==> src/rtl/bit_clk_pkg.sv <==
// Shared constants and enums for the serial bit-stream transmitter.
package bit_clk_pkg;

    localparam int unsigned CLK_LEN      = 32;
    localparam int unsigned DATA_W       = 8;
    localparam int unsigned PREAMBLE_LEN = 16;
    localparam int unsigned MIN_PERIOD   = 4;

    typedef enum logic [1:0] {
        IDLE     = 2'd0,
        PREAMBLE = 2'd1,
        DATA     = 2'd2
    } tx_state_e;

    typedef enum logic {
        NRZ        = 1'b0,
        MANCHESTER = 1'b1
    } line_code_e;

endpackage

==> src/rtl/bit_stream_tx_timer.sv <==
// Bit timer: latches the clamped bit period at frame start and counts 0..P-1.
// The *_nx flags describe the next count so the caller can register its outputs.
module bit_timer #(
    parameter int unsigned CLK_LEN    = bit_clk_pkg::CLK_LEN,
    parameter int unsigned MIN_PERIOD = bit_clk_pkg::MIN_PERIOD
) (
    input  logic               clk,
    input  logic               rst,
    input  logic               load,
    input  logic               run,
    input  logic [CLK_LEN-1:0] bit_period,
    output logic               wrap,
    output logic               strobe_nx,
    output logic               half_nx,
    output logic               last_nx
);

    logic [CLK_LEN-1:0] period_q, period_d;
    logic [CLK_LEN-1:0] cnt_q, cnt_d;

    function automatic logic [CLK_LEN-1:0] clamp_period(input logic [CLK_LEN-1:0] p);
        if (p < CLK_LEN'(MIN_PERIOD)) begin
            return CLK_LEN'(MIN_PERIOD);
        end else begin
            return p;
        end
    endfunction

    assign wrap = (cnt_q == period_q - CLK_LEN'(1));

    // Period latch and wrapping counter, next values.
    always_comb begin
        period_d = period_q;
        cnt_d    = '0;
        if (load) begin
            period_d = clamp_period(bit_period);
            cnt_d    = '0;
        end else if (run) begin
            cnt_d = wrap ? '0 : cnt_q + CLK_LEN'(1);
        end else begin
            cnt_d = '0;
        end
    end

    // Flags for the count that becomes current after the next edge.
    always_comb begin
        strobe_nx = (cnt_d == '0);
        half_nx   = (cnt_d >= (period_d >> 1));
        last_nx   = (cnt_d == period_d - CLK_LEN'(1));
    end

    // Counter and period registers.
    always_ff @(posedge clk or posedge rst) begin
        if (rst) begin
            period_q <= '0;
            cnt_q    <= '0;
        end else begin
            period_q <= period_d;
            cnt_q    <= cnt_d;
        end
    end

endmodule

==> src/rtl/bit_stream_tx.sv <==
// Serial transmitter: alternating preamble then MSB-first payload, NRZ or Manchester,
// with back-to-back bytes accepted on the last cycle of the final data bit.
module bit_stream_tx #(
    parameter int unsigned CLK_LEN      = bit_clk_pkg::CLK_LEN,
    parameter int unsigned DATA_W       = bit_clk_pkg::DATA_W,
    parameter int unsigned PREAMBLE_LEN = bit_clk_pkg::PREAMBLE_LEN,
    parameter int unsigned MIN_PERIOD   = bit_clk_pkg::MIN_PERIOD
) (
    input  logic               clk_300M,
    input  logic               rst,
    input  logic [CLK_LEN-1:0] bit_period,
    input  logic               manchester,
    input  logic [DATA_W-1:0]  tx_data,
    input  logic               tx_valid,
    output logic               tx_ready,
    output logic               signal_out,
    output logic               bit_strobe,
    output logic               busy
);
    import bit_clk_pkg::*;

    localparam int unsigned IDX_MAX = (PREAMBLE_LEN > DATA_W) ? PREAMBLE_LEN : DATA_W;
    localparam int unsigned IDX_W   = (IDX_MAX > 1) ? $clog2(IDX_MAX) : 1;

    tx_state_e          state_q, state_d;
    logic [IDX_W-1:0]   idx_q, idx_d;
    logic [DATA_W-1:0]  shreg_q, shreg_d;
    line_code_e         manch_q, manch_d;
    logic               signal_out_q, signal_out_d;
    logic               bit_strobe_q, bit_strobe_d;
    logic               busy_q, busy_d;
    logic               tx_ready_q, tx_ready_d;
    logic               xfer_s, load_s, run_s, line_bit_s;
    logic               wrap_s, strobe_nx_s, half_nx_s, last_nx_s;

    assign xfer_s = tx_valid & tx_ready_q;
    assign load_s = (state_q == IDLE) & xfer_s;
    assign run_s  = (state_q != IDLE);

    bit_timer #(
        .CLK_LEN    (CLK_LEN),
        .MIN_PERIOD (MIN_PERIOD)
    ) u_bit_timer (
        .clk        (clk_300M),
        .rst        (rst),
        .load       (load_s),
        .run        (run_s),
        .bit_period (bit_period),
        .wrap       (wrap_s),
        .strobe_nx  (strobe_nx_s),
        .half_nx    (half_nx_s),
        .last_nx    (last_nx_s)
    );

    // State register; outputs are registered from next-state decode so they align with state.
    always_ff @(posedge clk_300M or posedge rst) begin
        if (rst) begin
            state_q      <= IDLE;
            idx_q        <= '0;
            shreg_q      <= '0;
            manch_q      <= NRZ;
            signal_out_q <= 1'b0;
            bit_strobe_q <= 1'b0;
            busy_q       <= 1'b0;
            tx_ready_q   <= 1'b0;
        end else begin
            state_q      <= state_d;
            idx_q        <= idx_d;
            shreg_q      <= shreg_d;
            manch_q      <= manch_d;
            signal_out_q <= signal_out_d;
            bit_strobe_q <= bit_strobe_d;
            busy_q       <= busy_d;
            tx_ready_q   <= tx_ready_d;
        end
    end

    // Next-state, bit index and shifter.
    always_comb begin
        state_d = state_q;
        idx_d   = idx_q;
        shreg_d = shreg_q;
        manch_d = manch_q;
        case (state_q)
            IDLE: begin
                if (xfer_s) begin
                    state_d = PREAMBLE;
                    idx_d   = '0;
                    shreg_d = tx_data;
                    manch_d = line_code_e'(manchester);
                end else begin
                    state_d = IDLE;
                end
            end
            PREAMBLE: begin
                if (!wrap_s) begin
                    idx_d = idx_q;
                end else if (idx_q == IDX_W'(PREAMBLE_LEN - 1)) begin
                    state_d = DATA;
                    idx_d   = '0;
                end else begin
                    idx_d = idx_q + IDX_W'(1);
                end
            end
            DATA: begin
                if (!wrap_s) begin
                    idx_d = idx_q;
                end else if (idx_q != IDX_W'(DATA_W - 1)) begin
                    idx_d   = idx_q + IDX_W'(1);
                    shreg_d = {shreg_q[DATA_W-2:0], 1'b0};
                end else if (xfer_s) begin
                    idx_d   = '0;
                    shreg_d = tx_data;
                end else begin
                    idx_d   = '0;
                    state_d = IDLE;
                end
            end
            default: begin
                state_d = IDLE;
                idx_d   = '0;
            end
        endcase
    end

    // Output decode of the next state; Manchester inverts the bit in the first half.
    always_comb begin
        case (state_d)
            PREAMBLE: line_bit_s = ~idx_d[0];
            DATA:     line_bit_s = shreg_d[DATA_W-1];
            default:  line_bit_s = 1'b0;
        endcase
        if (state_d == IDLE) begin
            signal_out_d = 1'b0;
        end else if (manch_d == MANCHESTER) begin
            signal_out_d = half_nx_s ? line_bit_s : ~line_bit_s;
        end else begin
            signal_out_d = line_bit_s;
        end
        busy_d       = (state_d != IDLE);
        bit_strobe_d = (state_d != IDLE) & strobe_nx_s;
        tx_ready_d   = (state_d == IDLE) |
                       ((state_d == DATA) & (idx_d == IDX_W'(DATA_W - 1)) & last_nx_s);
    end

    assign tx_ready   = tx_ready_q;
    assign signal_out = signal_out_q;
    assign bit_strobe = bit_strobe_q;
    assign busy       = busy_q;

endmodule

==> config.mk <==
export PLATFORM = ihp-sg13g2
export DESIGN_NAME = bit_stream_tx
export DESIGN_NICKNAME = d
export VERILOG_FILES = /design/src/rtl/bit_clk_pkg.sv /design/src/rtl/bit_stream_tx_timer.sv /design/src/rtl/bit_stream_tx.sv
export SDC_FILE = /design/constraint.sdc
export NUM_CORES = 1
export LEC_CHECK = 0
export BUFFER_PORTS_ARGS = -buffer_cell sg13g2_buf_2
export CORE_MARGIN = 22
export CORE_UTILIZATION = 30
export DETAILED_ROUTE_END_ITERATION = 6
export GPL_TIMING_DRIVEN = 0
export SETUP_SLACK_MARGIN = 0.3
export SLEW_MARGIN = 25
export SYNTH_ARGS = -nofsm -noshare
export SYNTH_HDL_FRONTEND = slang
export SYNTH_SLANG_ARGS = --single-unit
==> constraint.sdc <==
create_clock -name clk_300M -period 3.2 [get_ports clk_300M]
set_input_delay 0 -clock clk_300M [delete_from_list [all_inputs] [get_ports clk_300M]]
set_output_delay 0 -clock clk_300M [all_outputs]
set_load 0.05 [all_outputs]
==> ihp-sg13g2_excerpts/config.mk <==
# Some lines of ihp-sg13g2/config.mk
# A value set with ?= is a default, which the design's own settings replace.
export DONT_USE_CELLS += \
sg13g2_lgcp_1 \
sg13g2_sighold \
sg13g2_slgcp_1 \
sg13g2_dfrbp_2
export CORE_MARGIN ?= 17.5
export PLACE_DENSITY ?= 0.65
export MIN_ROUTING_LAYER    ?= Metal2
export MAX_ROUTING_LAYER    ?= Metal5
==> ihp-sg13g2_excerpts/tech.lef <==
# Some lines of ihp-sg13g2/lef/sg13g2_tech.lef
LAYER Metal2
  TYPE ROUTING ;
  DIRECTION VERTICAL ;
  PITCH 0.48 ;
  WIDTH 0.20 ;
END Metal2
LAYER Metal3
  TYPE ROUTING ;
  DIRECTION HORIZONTAL ;
  PITCH 0.42 ;
  WIDTH 0.20 ;
END Metal3
LAYER Metal4
  TYPE ROUTING ;
  DIRECTION VERTICAL ;
  PITCH 0.48 ;
  WIDTH 0.20 ;
END Metal4
LAYER Metal5
  TYPE ROUTING ;
  DIRECTION HORIZONTAL ;
  PITCH 0.42 ;
  WIDTH 0.20 ;
END Metal5
# Some lines of ihp-sg13g2/lef/sg13g2_stdcell.lef
SITE CoreSite
  CLASS CORE ;
  SIZE 0.48 BY 3.78 ;
END CoreSite
==> ihp-sg13g2_excerpts/setRC.tcl <==
# Some lines of ihp-sg13g2/setRC.tcl
# kohm/um and pF/um, for estimates until the routed wires are extracted.
set_layer_rc -layer Metal2 -resistance 2.53519E-03 -capacitance 1.69121E-04
set_layer_rc -layer Metal3 -resistance 1.54329E-03 -capacitance 1.82832E-04
set_layer_rc -layer Metal4 -resistance 6.31424E-04 -capacitance 1.66454E-04
set_layer_rc -layer Metal5 -resistance 6.84051E-04 -capacitance 8.57431E-05
set_wire_rc -signal -resistance 2.07259E-03 -capacitance 1.73072E-04
set_wire_rc -clock -resistance 2.48603E-03 -capacitance 1.44812E-04
==> ihp-sg13g2_excerpts/cells.lib <==
/* Parts of the Liberty data used for synthesis and timing (excerpt, values as in the source).
   Cells: for some kinds of gate, the type with the most instances after synthesis of the first run.
   It also covers part of the worst setup path after synthesis of the first run. Some of that path's
   arcs have their delay table, with only the index points near the path's slews and loads. Where
   several tables fit an arc's edges, the slowest sets its delay; tables that set no delay on this
   path are left out. Further tables are examples, with their first few index points only. Other
   cells, attributes and tables are omitted. */
/* ihp-sg13g2/lib/sg13g2_stdcell_typ_1p20V_25C.lib */
library (sg13g2_stdcell_typ_1p20V_25C) {
  delay_model : table_lookup;
  capacitive_load_unit (1,pf);
  leakage_power_unit : "1pW";
  time_unit : "1ns";
  voltage_unit : "1V";
  input_threshold_pct_fall : 50;
  input_threshold_pct_rise : 50;
  nom_temperature : 25;
  nom_voltage : 1.2;
  output_threshold_pct_fall : 50;
  output_threshold_pct_rise : 50;
  slew_lower_threshold_pct_fall : 20;
  slew_lower_threshold_pct_rise : 20;
  slew_upper_threshold_pct_fall : 80;
  slew_upper_threshold_pct_rise : 80;
  operating_conditions (sg13g2_stdcell_typ_1p20V_25C) {
    process : 1;
    temperature : 25;
    voltage : 1.2;
  }
  power_lut_template (POWER_7x7ds1) {
    variable_1 : input_transition_time;
    variable_2 : total_output_net_capacitance;
  }
  lu_table_template (TIMING_DELAY_7x7ds1) {
    variable_1 : input_net_transition;
    variable_2 : total_output_net_capacitance;
  }
  cell (sg13g2_a221oi_1) {
    area : 14.5152;
    pin (Y) {
      direction : "output";
      function : "!((A1*A2)+(B1*B2)+C1)";
      max_capacitance : 0.3;
      timing () {
        related_pin : "A2";
        timing_sense : negative_unate;
        timing_type : combinational;
        when : "(A1 * B1 * !B2 * !C1)";
        cell_rise (TIMING_DELAY_7x7ds1) {
          index_1 ("0.0186, 0.0966, 0.174");
          index_2 ("0.001, 0.0234");
          values ( \
            "0.118621, 0.318279", \
            "0.148888, 0.349803", \
            "0.16945, 0.373222" \
          );
        }
      }
    }
    pin (A1) {
      direction : "input";
      capacitance : 0.00296655;
    }
    pin (A2) {
      direction : "input";
      capacitance : 0.00300247;
    }
    pin (B1) {
      direction : "input";
      capacitance : 0.00292453;
    }
    pin (B2) {
      direction : "input";
      capacitance : 0.00302059;
    }
    pin (C1) {
      direction : "input";
      capacitance : 0.0028559;
    }
  }
  cell (sg13g2_and4_1) {
    area : 14.5152;
    pin (X) {
      direction : "output";
      function : "(A*B*C*D)";
      max_capacitance : 0.3;
      timing () {
        related_pin : "A";
        timing_sense : positive_unate;
        timing_type : combinational;
        cell_fall (TIMING_DELAY_7x7ds1) {
          index_1 ("0.0186, 0.0966");
          index_2 ("0.001, 0.0234");
          values ( \
            "0.0635453, 0.120534", \
            "0.0992837, 0.157571" \
          );
        }
      }
    }
    pin (A) {
      direction : "input";
      capacitance : 0.00236977;
    }
    pin (B) {
      direction : "input";
      capacitance : 0.00249579;
    }
    pin (C) {
      direction : "input";
      capacitance : 0.00249119;
    }
    pin (D) {
      direction : "input";
      capacitance : 0.00249915;
    }
  }
  cell (sg13g2_buf_8) {
    area : 23.5872;
    pin (X) {
      direction : "output";
      function : "A";
      max_capacitance : 2.4;
      timing () {
        related_pin : "A";
        timing_sense : positive_unate;
        timing_type : combinational;
        cell_fall (TIMING_DELAY_7x7ds1) {
          index_1 ("0.0186, 0.0966");
          index_2 ("0.001, 0.1872, 0.312");
          values ( \
            "0.0630408, 0.128584, 0.164302", \
            "0.100198, 0.166951, 0.202729" \
          );
        }
      }
    }
    pin (A) {
      direction : "input";
      capacitance : 0.00856578;
    }
  }
  cell (sg13g2_dfrbpq_1) {
    area : 48.9888;
    pin (Q) {
      direction : "output";
      function : "IQ";
      max_capacitance : 0.3;
      timing () {
        related_pin : "CLK";
        timing_sense : non_unate;
        timing_type : rising_edge;
        cell_fall (TIMING_DELAY_7x7ds1) {
          index_1 ("0.0186, 0.0966, 0.174");
          index_2 ("0.001, 0.0234");
          values ( \
            "0.154285, 0.209118", \
            "0.191894, 0.246853", \
            "0.217177, 0.272107" \
          );
        }
      }
    }
    pin (CLK) {
      direction : "input";
      capacitance : 0.00276968;
    }
    pin (D) {
      direction : "input";
      capacitance : 0.00141962;
    }
    pin (RESET_B) {
      direction : "input";
      capacitance : 0.00508666;
    }
    ff (IQ,IQN) {
      clear : "RESET_B'";
      clocked_on : "CLK";
      next_state : "D";
    }
  }
  cell (sg13g2_nand2_1) {
    area : 7.2576;
    cell_leakage_power : 81.2456;
    pin (Y) {
      direction : "output";
      function : "!(A*B)";
      max_capacitance : 0.3;
    }
    pin (A) {
      direction : "input";
      capacitance : 0.00288593;
    }
    pin (B) {
      direction : "input";
      capacitance : 0.00297812;
    }
  }
  cell (sg13g2_nor2_1) {
    area : 7.2576;
    cell_leakage_power : 82.9235;
    pin (Y) {
      direction : "output";
      function : "!(A+B)";
      max_capacitance : 0.3;
    }
    pin (A) {
      direction : "input";
      capacitance : 0.00304068;
    }
    pin (B) {
      direction : "input";
      capacitance : 0.00291906;
    }
  }
  cell (sg13g2_nor4_1) {
    area : 10.8864;
    pin (Y) {
      direction : "output";
      function : "!(A+B+C+D)";
      max_capacitance : 0.3;
      timing () {
        related_pin : "D";
        timing_sense : negative_unate;
        timing_type : combinational;
        cell_rise (TIMING_DELAY_7x7ds1) {
          index_1 ("0.0966, 0.174");
          index_2 ("0.001, 0.0234, 0.039");
          values ( \
            "0.0957404, 0.36616, 0.550425", \
            "0.114737, 0.393262, 0.577371" \
          );
        }
      }
    }
    pin (A) {
      direction : "input";
      capacitance : 0.00298675;
    }
    pin (B) {
      direction : "input";
      capacitance : 0.003003;
    }
    pin (C) {
      direction : "input";
      capacitance : 0.00297233;
    }
    pin (D) {
      direction : "input";
      capacitance : 0.00283259;
    }
  }
  cell (sg13g2_o21ai_1) {
    area : 9.072;
    cell_leakage_power : 126.64;
    pin (Y) {
      direction : "output";
      function : "!((A1+A2)*B1)";
      max_capacitance : 0.3;
      internal_power () {
        related_pin : "B1";
        rise_power (POWER_7x7ds1) {
          index_1 ("0.0186, 0.0966, 0.174");
          index_2 ("0.001, 0.0234, 0.039");
          values ( \
            "0.00172614, 0.00224959, 0.00224182", \
            "0.00156982, 0.00200902, 0.00204874", \
            "0.00172095, 0.00186158, 0.00200056" \
          );
        }
      }
    }
    pin (A1) {
      direction : "input";
      capacitance : 0.00337155;
    }
    pin (A2) {
      direction : "input";
      capacitance : 0.0033406;
    }
    pin (B1) {
      direction : "input";
      capacitance : 0.00320963;
    }
  }
}
# The excerpt's cells in the synthesized netlist of the first run
# cell count area_um2
set synth_cell_usage {}
lappend synth_cell_usage {nand2_1 100 725.8}
lappend synth_cell_usage {o21ai_1 96 870.9}
lappend synth_cell_usage {nor2_1 96 696.7}
lappend synth_cell_usage {dfrbpq_1 83 4066.1}
lappend synth_cell_usage {nor4_1 30 326.6}
lappend synth_cell_usage {a221oi_1 29 420.9}
lappend synth_cell_usage {and4_1 21 304.8}
lappend synth_cell_usage {buf_8 6 141.5}
lappend synth_cell_usage {{types not in the excerpt (26)} 753 8200.1}
lappend synth_cell_usage {{all cells} 1214 15753.4}

# Worst setup path after synthesis of the first run, arc by arc
# Ideal clock, no wire load.
dict set report synth_path_start {
  path_type {reg2reg}
  launch_clock_arrival_ns 0.0000
}
# cell arc edge_in_out in_slew_ns load_cap_pF cell_delay_ns
set synth_path_arcs {}
lappend synth_path_arcs {dfrbpq_1 {CLK -> Q} {rise -> fall} 0.0000 0.0084 0.1635}
lappend synth_path_arcs {buf_8 {A -> X} {fall -> fall} 0.0358 0.0334 0.0827}
lappend synth_path_arcs {nor4_2 {A -> Y} {fall -> rise} 0.0285 0.0264 0.2668}
lappend synth_path_arcs {nand4_1 {A -> Y} {rise -> fall} 0.2794 0.0027 0.1370}
lappend synth_path_arcs {nor4_1 {D -> Y} {fall -> rise} 0.1091 0.0102 0.2103}
lappend synth_path_arcs {mux2_1 {S -> X} {rise -> fall} 0.2355 0.0060 0.2200}
lappend synth_path_arcs {a221oi_1 {A2 -> Y} {fall -> rise} 0.0444 0.0079 0.1904}
lappend synth_path_arcs {and4_1 {A -> X} {rise -> rise} 0.1687 0.0087 0.1958}
lappend synth_path_arcs {buf_8 {A -> X} {rise -> rise} 0.0631 0.0469 0.0956}
lappend synth_path_arcs {nor2_1 {A -> Y} {rise -> fall} 0.0383 0.0065 0.0458}
lappend synth_path_arcs {buf_4 {A -> X} {fall -> fall} 0.0374 0.0286 0.0907}
lappend synth_path_arcs {a221oi_1 {A1 -> Y} {fall -> rise} 0.0370 0.0057 0.1557}
lappend synth_path_arcs {nor4_2 {C -> Y} {rise -> fall} 0.1416 0.0048 0.0726}
lappend synth_path_arcs {and4_1 {A -> X} {fall -> fall} 0.0483 0.0030 0.0822}
lappend synth_path_arcs {a221oi_1 {A1 -> Y} {fall -> rise} 0.0248 0.0102 0.1914}
lappend synth_path_arcs {mux2_1 {S -> X} {rise -> fall} 0.1954 0.0029 0.2029}
lappend synth_path_arcs {nand2_1 {B -> Y} {fall -> rise} 0.0357 0.0014 0.0334}
dict set report synth_capture {
  t_arrival_ns 2.4368
  required_ns 3.0834
  path_slack_ns 0.6466
}

==> results of run 1 <==
cells by family (layout without fill, tap and decap cells):
kind of cell	count (synthesis)	after routing
compound gates	230	230
xor+xnor	111	111
buf+inv	181	403
flops	83	83
mux	40	40
simple gates	569	569
sequential cells by signal, indices dropped and copies added, names as in the netlist:
| signal | flops |
|---|---|
| manch_q | 1 |
| tx_ready | 1 |
| u_bit_timer.period_q | 32 |
| signal_out | 1 |
| state_q | 2 |
| u_bit_timer.cnt_q | 32 |
| bit_strobe | 1 |
| idx_q | 4 |
| shreg_q | 8 |
| busy | 1 |
synth_stat cells:
cell	n
dfrbpq_1	83
nor3_2	12
nand3_1	68
and3_1	15
nand2_2	1
inv_1	54
nand2b_1	10
and4_1	21
nor4_2	13
nor2_1	96
nand4_1	39
nand3b_1	16
nor4_1	30
nor3_1	42
a221oi_1	29
xnor2_1	79
buf_1	86
or3_1	9
buf_8	6
a21o_1	23
buf_4	10
xor2_1	32
a21oi_2	1
a22oi_1	27
a21oi_1	54
nor2_2	3
nand2_1	100
and2_1	38
o21ai_1	96
mux2_1	40
or2_1	25
nor2b_1	15
or4_1	16
buf_2	25
power by group through the flow:
stage	combinational, mW	sequential, mW	clock, mW
floorplan	1.40	1.77	0
detailed placement	1.94	1.78	0
finish	2.15	1.77	1.16
CTS	2.06	1.76	1.17
global placement	1.84	1.78	0
global route	2.33	1.78	1.21
worst min path at each step:
| stage | slack, ps | depth (start not counted) | to | start |
|---|---|---|---|---|
| 2_1_floorplan | 120 | 2 | shreg_q[2] | tx_data[2] |
| 3_3_place_gp | 190 | 3 | shreg_q[0] | tx_data[0] |
| 3_5_place_dp | 190 | 3 | shreg_q[0] | tx_data[0] |
| 4_1_cts | 1 | 4 | u_bit_timer.period_q[9] | bit_period[9] |
| 5_1_grt | 10 | 4 | u_bit_timer.period_q[9] | bit_period[9] |
| 6_report | 40 | 4 | u_bit_timer.period_q[9] | bit_period[9] |
cell usage in the layout, fill, tap and decap left out, types with 54 or more instances in the layout:
cell and n:
o21ai_1 96, dfrbpq_1 81, xnor2_1 79, a21oi_1 54, nand2_1 98, nor2_1 92
nand3_1 68, buf_2 97, inv_1 67, buf_1 168
metrics by stage:
| stage | power, mW | hold WS [ps] |
|---|---|---|
| global placement | 3.62 | 190 |
| finish | 5.08 | 41.3 |
| global route | 5.32 | 10.6 |
| CTS | 4.99 | 1.46 |
| detailed placement | 3.72 | 191 |
| floorplan | 3.17 | 119 |
worst max-delay path, cell delays in order, from the launching register on:
cell      delay, ps
dfrbpq_1        180
buf_8            80
buf_8            80
or4_1           200
buf_2            90
buf_8            80
buf_1            70
nor3_2           90
buf_2           140
a221oi_1        100
nor3_1          180
a221oi_1         80
buf_2           120
and4_1          100
buf_8            80
buf_16           70
buf_16           70
buf_1            80
a221oi_1        100
a21o_1          120
nand4_1         260
a221oi_1        220
a221oi_1        140
buf_2           130
mux2_1          140
nand2_1          50
layer usage:
metal	vias up	routed length, um
Metal3	605	20500
Metal5	-	347
Metal4	22	5190
Metal1	4783	-
Metal2	4757	22900
cell type report:
class / instances / share of cell area (%)
multi-input combinational: 950 / 55.3
sequential: 83 / 21.7
timing repair buffer: 192 / 10.5
buffer: 127 / 6.47
clock buffer: 17 / 4.00
inverter: 54 / 1.57
clock inverter: 13 / 0.378
what timing repair did:
item	in CTS	in global routing
resized for setup	84	18
pin swaps	45	27
hold endpoints to repair	12	0
setup buffers	51	9
setup endpoints to repair	38	4
hold buffers	12	0
==> flow_summary.toml, run 1 <==
[status]
status = "complete, but fails checks"
violations = "fanout limit"

[global_route]
use_metal2_pct = 21.0
grt_pass1_wl_um = 71700
metal4_usage_pct = 1.22
antenna_found_initial = 0
grt_usage_pct = 8.60
grt_max_degree = 17
grtUsagemetal3_pct = 13.0
grt_overflow = 0
grt.busiest_layer = "Metal2"
grt_pass1_vias = 9703

[synth]
yosys_warnings = 1
synth_comb_area_leader = "simple AND/OR/NAND/NOR gates"
synth-xor-area-share_pct = 10.2
synth_area_leaders = "dfrbpq_1 (26%), xnor2_1 (7.3%), o21ai_1 (5.5%)"
syn_inst = 1214
synthMuxAreaShare_pct = 4.61
yosysTopAreaCell = "dfrbpq_1"
syn_area_per_cell_um2 = 13.0
synth_area_mm2 = 0.0158
synth-seq-cells = 83
seq_area_frac_synth_pct = 25.8
synthDistinctLibCells = 34
synth_top_area_share_pct = 25.8
syn_nets = 1258
synth_compound_area_share_pct = 15.1
yosys.area_share.simple_pct = 35.2

[cells_and_area]
fin_cells = 1436
fin_area_mm2 = 0.0187
syn2layout_area_growth_pct = 18.9
antennaDiodeCount = 0
multi_input_area_mm2 = 0.0104
final_util_pct = 36.1
final_nets = 1469
fillers = 3418
drive_above_1_share_pct = 14.3
regArea_mm2 = 0.00407

[placed_design]
place.gp.congestion = 0.584
dp_hpwl_um = 38900
dp_slack_ps = -1170
dp.cells = 1334
place_area_mm2 = 0.0167
port_buffers = 47

[route]
drtIter0Drc = 898
wirelength_um = 49000
dr.pass1.iters = 5
via_count = 10200
routed_via_density = 7.08
route.detailed.wl_per_inst_um = 34.1
drc = 0
antenna_left = 0

[floorplan]
ios = 48
die_width_um = 273
die_height_um = 273
core_area_mm2 = 0.0519
tap_cells = 0
initial_utilization_pct = 30.3
rows = 60
dieArea_mm2 = 0.0746

[pwr]
powerDensity_mw_per_mm2 = 271
combPwrFrac_pct = 42.3
switching_power_mw = 1.75
pwr-share-seq_pct = 34.8
p_int_mw = 3.32
clkPwrFrac_pct = 22.8
leakagePower_nw = 2160
switching_share_pct = 34.5
max-vdd-ir-drop_uv = 6120

[timing]
drv_fanout = 1
hold_violations = 0
setup_violations = 0
tightest_slew_ps = 410
fin_skew_ps = 4.40
final_max_slew_viol_count = 0
max_freq_mhz = 314
setup_slack_ps = 13.9
fin_crit_sh_pct = 99.6
setup_tns_ps = 0
period_minus_slack_ps = 3190
rsz0062_at_grt = "true"
slew_headroom_pct = 83.7

[setup_path]
cp.arrival_ps = 3370
startpoint = "u_bit_timer.period_q[0]"
criticalPathCategory = "reg2reg"
timing.rr.end = "signal_out"
endpoint = "signal_out"
r2r.worst_path.cells = 25
cp-end-kind = "flop"
crit_required_ps = 3390
ff2ff_setup_slack_ps = 10
r2r-start = "u_bit_timer.period_q[0]"
crit_fanout = 8
start_kind = "flop"

[cts]
clockRootBuffer = "buf_8"
cts_tree = "built"
clk_pin_slew_ps = 30
cts_buffers = 17
h-tree-depth = 4
cts.sinks = 83
clk_latency_ps = 300
clock_path_buffers = 2

[run]
maxCapViolCount = 0

[worst_hold_path]
hp-class = "in2reg"
Note: power is estimated with default switching activity, not from simulation.
==> run 2: changes to the inputs <==
--- a/config.mk
+++ b/config.mk
@@ -5,6 +5,7 @@
 export SDC_FILE = /design/constraint.sdc
 export NUM_CORES = 1
 export LEC_CHECK = 0
+export ABC_AREA = 1
 export BUFFER_PORTS_ARGS = -buffer_cell sg13g2_buf_2
 export CORE_MARGIN = 22
 export CORE_UTILIZATION = 30
@@ -15,3 +16,4 @@
 export SYNTH_ARGS = -nofsm -noshare
 export SYNTH_HDL_FRONTEND = slang
 export SYNTH_SLANG_ARGS = --single-unit
+export TNS_END_PERCENT = 10
==> constraint.sdc (replaced) <==
create_clock -name clk_300M -period 3.2 [get_ports clk_300M]
set_input_delay 0.16 -clock clk_300M [delete_from_list [all_inputs] [get_ports clk_300M]]
set_output_delay 0.16 -clock clk_300M [all_outputs]
set_load 0.05 [all_outputs]
==> flow_summary.toml, run 2 <==
[status]
status = "complete, but fails checks"
violations = "fanout limit, setup timing"

[timing]
tightest_slew_ps = 290
fin_skew_ps = 11.4
setup_slack_ps = -949
setup_tns_ps = -7420
rsz0062_at_grt = "true"
hold_violations = 0
max_freq_mhz = 241
period_minus_slack_ps = 4150
slew_headroom_pct = 88.4
fin_crit_sh_pct = 130
final_max_slew_viol_count = 0
setup_violations = 28
drv_fanout = 1

[synth]
synth_ff_type = "dfrbpq_1"
seq_area_frac_synth_pct = 33.5
synth.most_common_cell = "nand2_1"
yosysTopAreaCell = "dfrbpq_1"
syn_area_per_cell_um2 = 12.3
syn_nets = 1030
synth_area_mm2 = 0.0122
synthDistinctLibCells = 34
synth-seq-cells = 83
yosys_warnings = 1
syn_inst = 986
synth_area_leaders = "dfrbpq_1 (33%), nand2_1 (12%), xnor2_1 (10%)"
synth_top_area_share_pct = 33.5
synthTopCellsByCount = "nand2_1 (197), inv_1 (137), nor2_1 (101)"

[cts]
clk_pin_slew_ps = 30
cts_hold_buffers = 0
h-tree-depth = 4
cts_buffers = 17
clock_path_buffers = 2
cts.sinks = 83
clockRootBuffer = "buf_8"
clk_latency_ps = 310
cts_tree = "built"

[placed_design]
dp_hpwl_um = 22700
dp.cells = 1060
place.gp.congestion = 0.490
port_buffers = 47

[route]
drtIter0Drc = 420
drc = 0
via_count = 6922
wirelength_um = 29100
antenna_left = 0
routed_via_density = 5.86
route.detailed.wl_per_inst_um = 24.6
dr.pass1.iters = 5

[cells_and_area]
multi_input_area_mm2 = 0.00730
top_regs = "u_bit_timer.cnt_q (32), u_bit_timer.period_q (32), shreg_q (8)"
fillers = 2646
fin_cells = 1182
syn2layout_area_growth_pct = 22.1
regArea_mm2 = 0.00407
antennaDiodeCount = 0
final_nets = 1215
final_common_cell = "nand2_1"
drive_above_1_share_pct = 20.5
layout_common_cells = "nand2_1 (179), inv_1 (137), buf_1 (100), xnor2_1 (85)"

[setup_path]
crit_slowest_cell = "dfrbpq_2"
startpoint = "u_bit_timer.period_q[1]"
start_kind = "flop"
r2r.worst_path.cells = 39
r2r-start = "u_bit_timer.period_q[1]"
cp.arrival_ps = 4330
crit_top_cell = "nand3_1"
endpoint = "signal_out"
crit_fanout = 8
crit_required_ps = 3380
crit_path_max_incr_delay_ps = 200
cp-end-kind = "flop"
timing.rr.end = "signal_out"
criticalPathCategory = "reg2reg"
ff2ff_setup_slack_ps = -950

[floorplan]
initial_utilization_pct = 30.2
tap_cells = 0
die_height_um = 245
dieArea_mm2 = 0.0602
core_area_mm2 = 0.0403
ios = 48
rows = 53
die_width_um = 245

[global_route]
grt_pass1_wl_um = 44000
grt_pass1_vias = 6658
grt_usage_pct = 6.32
grt_max_degree = 17
antenna_found_initial = 0
grt_overflow = 0

[pwr]
leakagePower_nw = 1660
powerDensity_mw_per_mm2 = 170
power_mw = 2.52
max-vdd-ir-drop_uv = 14000

[worst_hold_path]
hp-class = "in2reg"
hold_path.startpoint = "manchester"

[run]
maxCapViolCount = 0
[run 2: logic make-up after synthesis]
kind of cell / Yosys count / share of synthesized area, %
AO/OA/AOI/OAI: 109 / 8.58
buffers and inverters: 164 / 8.53
flip-flops: 83 / 33.5
AND/OR/NAND/NOR: 537 / 38.3
XOR/XNOR: 92 / 11.0
multiplexers: 1 / 0.149
[run 2: worst min path at each step]
stage / to / slack, ps / cells past startpoint
after CTS: manch_q / 50 / 2
after global placement: shreg_q[6] / 290 / 2
final: manch_q / 70 / 2
after floorplan: shreg_q[6] / 270 / 2
after detailed placement: shreg_q[6] / 290 / 2
after global routing: manch_q / 50 / 2
[run 2: layer usage]
metal / vias up / GRT usage, % / share of wire, % / wire length, um
Metal1: 3598 / - / - / -
Metal2: 3124 / 16.1 / 53 / 15400
Metal3: 200 / 9.79 / 43 / 12400
Metal4: 0 / 0.0718 / 4.3 / 1260
Metal5: - / 0 / 0 / 0
[run 2: area by class of cell]
cell class	count	share of cell area [%]
buffer	22	1.99
clock buffer	17	5.05
clock inverter	13	0.477
inverter	142	5.53
multi-input combinational	739	49.2
sequential	83	27.4
timing repair buffer	166	10.3
[run 2: repair_timing]
action | 4_1_cts | 5_1_grt
endpoints found under the setup margin | 55 | 56
pin swaps | 43 | 41
resized for setup | 71 | 36
setup buffers | 55 | 37
[run 2: critical path: cells and delay by family (launching register included)]
family / cells / cell delay [ps]
simple gates: 29 / 2850
buf+inv: 8 / 740
flops: 1 / 200
compound gates: 1 / 120
xor+xnor: 1 / 90
[run 2: through the flow]
stage          setup WS (ps)  hold WS, ps  cell area [um2]  util (%)
2_1_floorplan           -435          271            12200         -
3_3_place_gp           -1200          286            12600      31.2
3_5_place_dp           -1820          291            12800      31.7
4_1_cts                -1110         53.2            14400      35.8
5_1_grt                -1330         45.1            14800      36.8
6_report                -949         72.7            14800      36.8
[run 2: report_power, final]
| part | internal [mW] | switching, mW |
|---|---|---|
| clock | 0.761 | 0.367 |
| sequential | 1.34 | 0 |
| combinational | 0.0187 | 0.0302 |
| total | 2.12 | 0.397 |
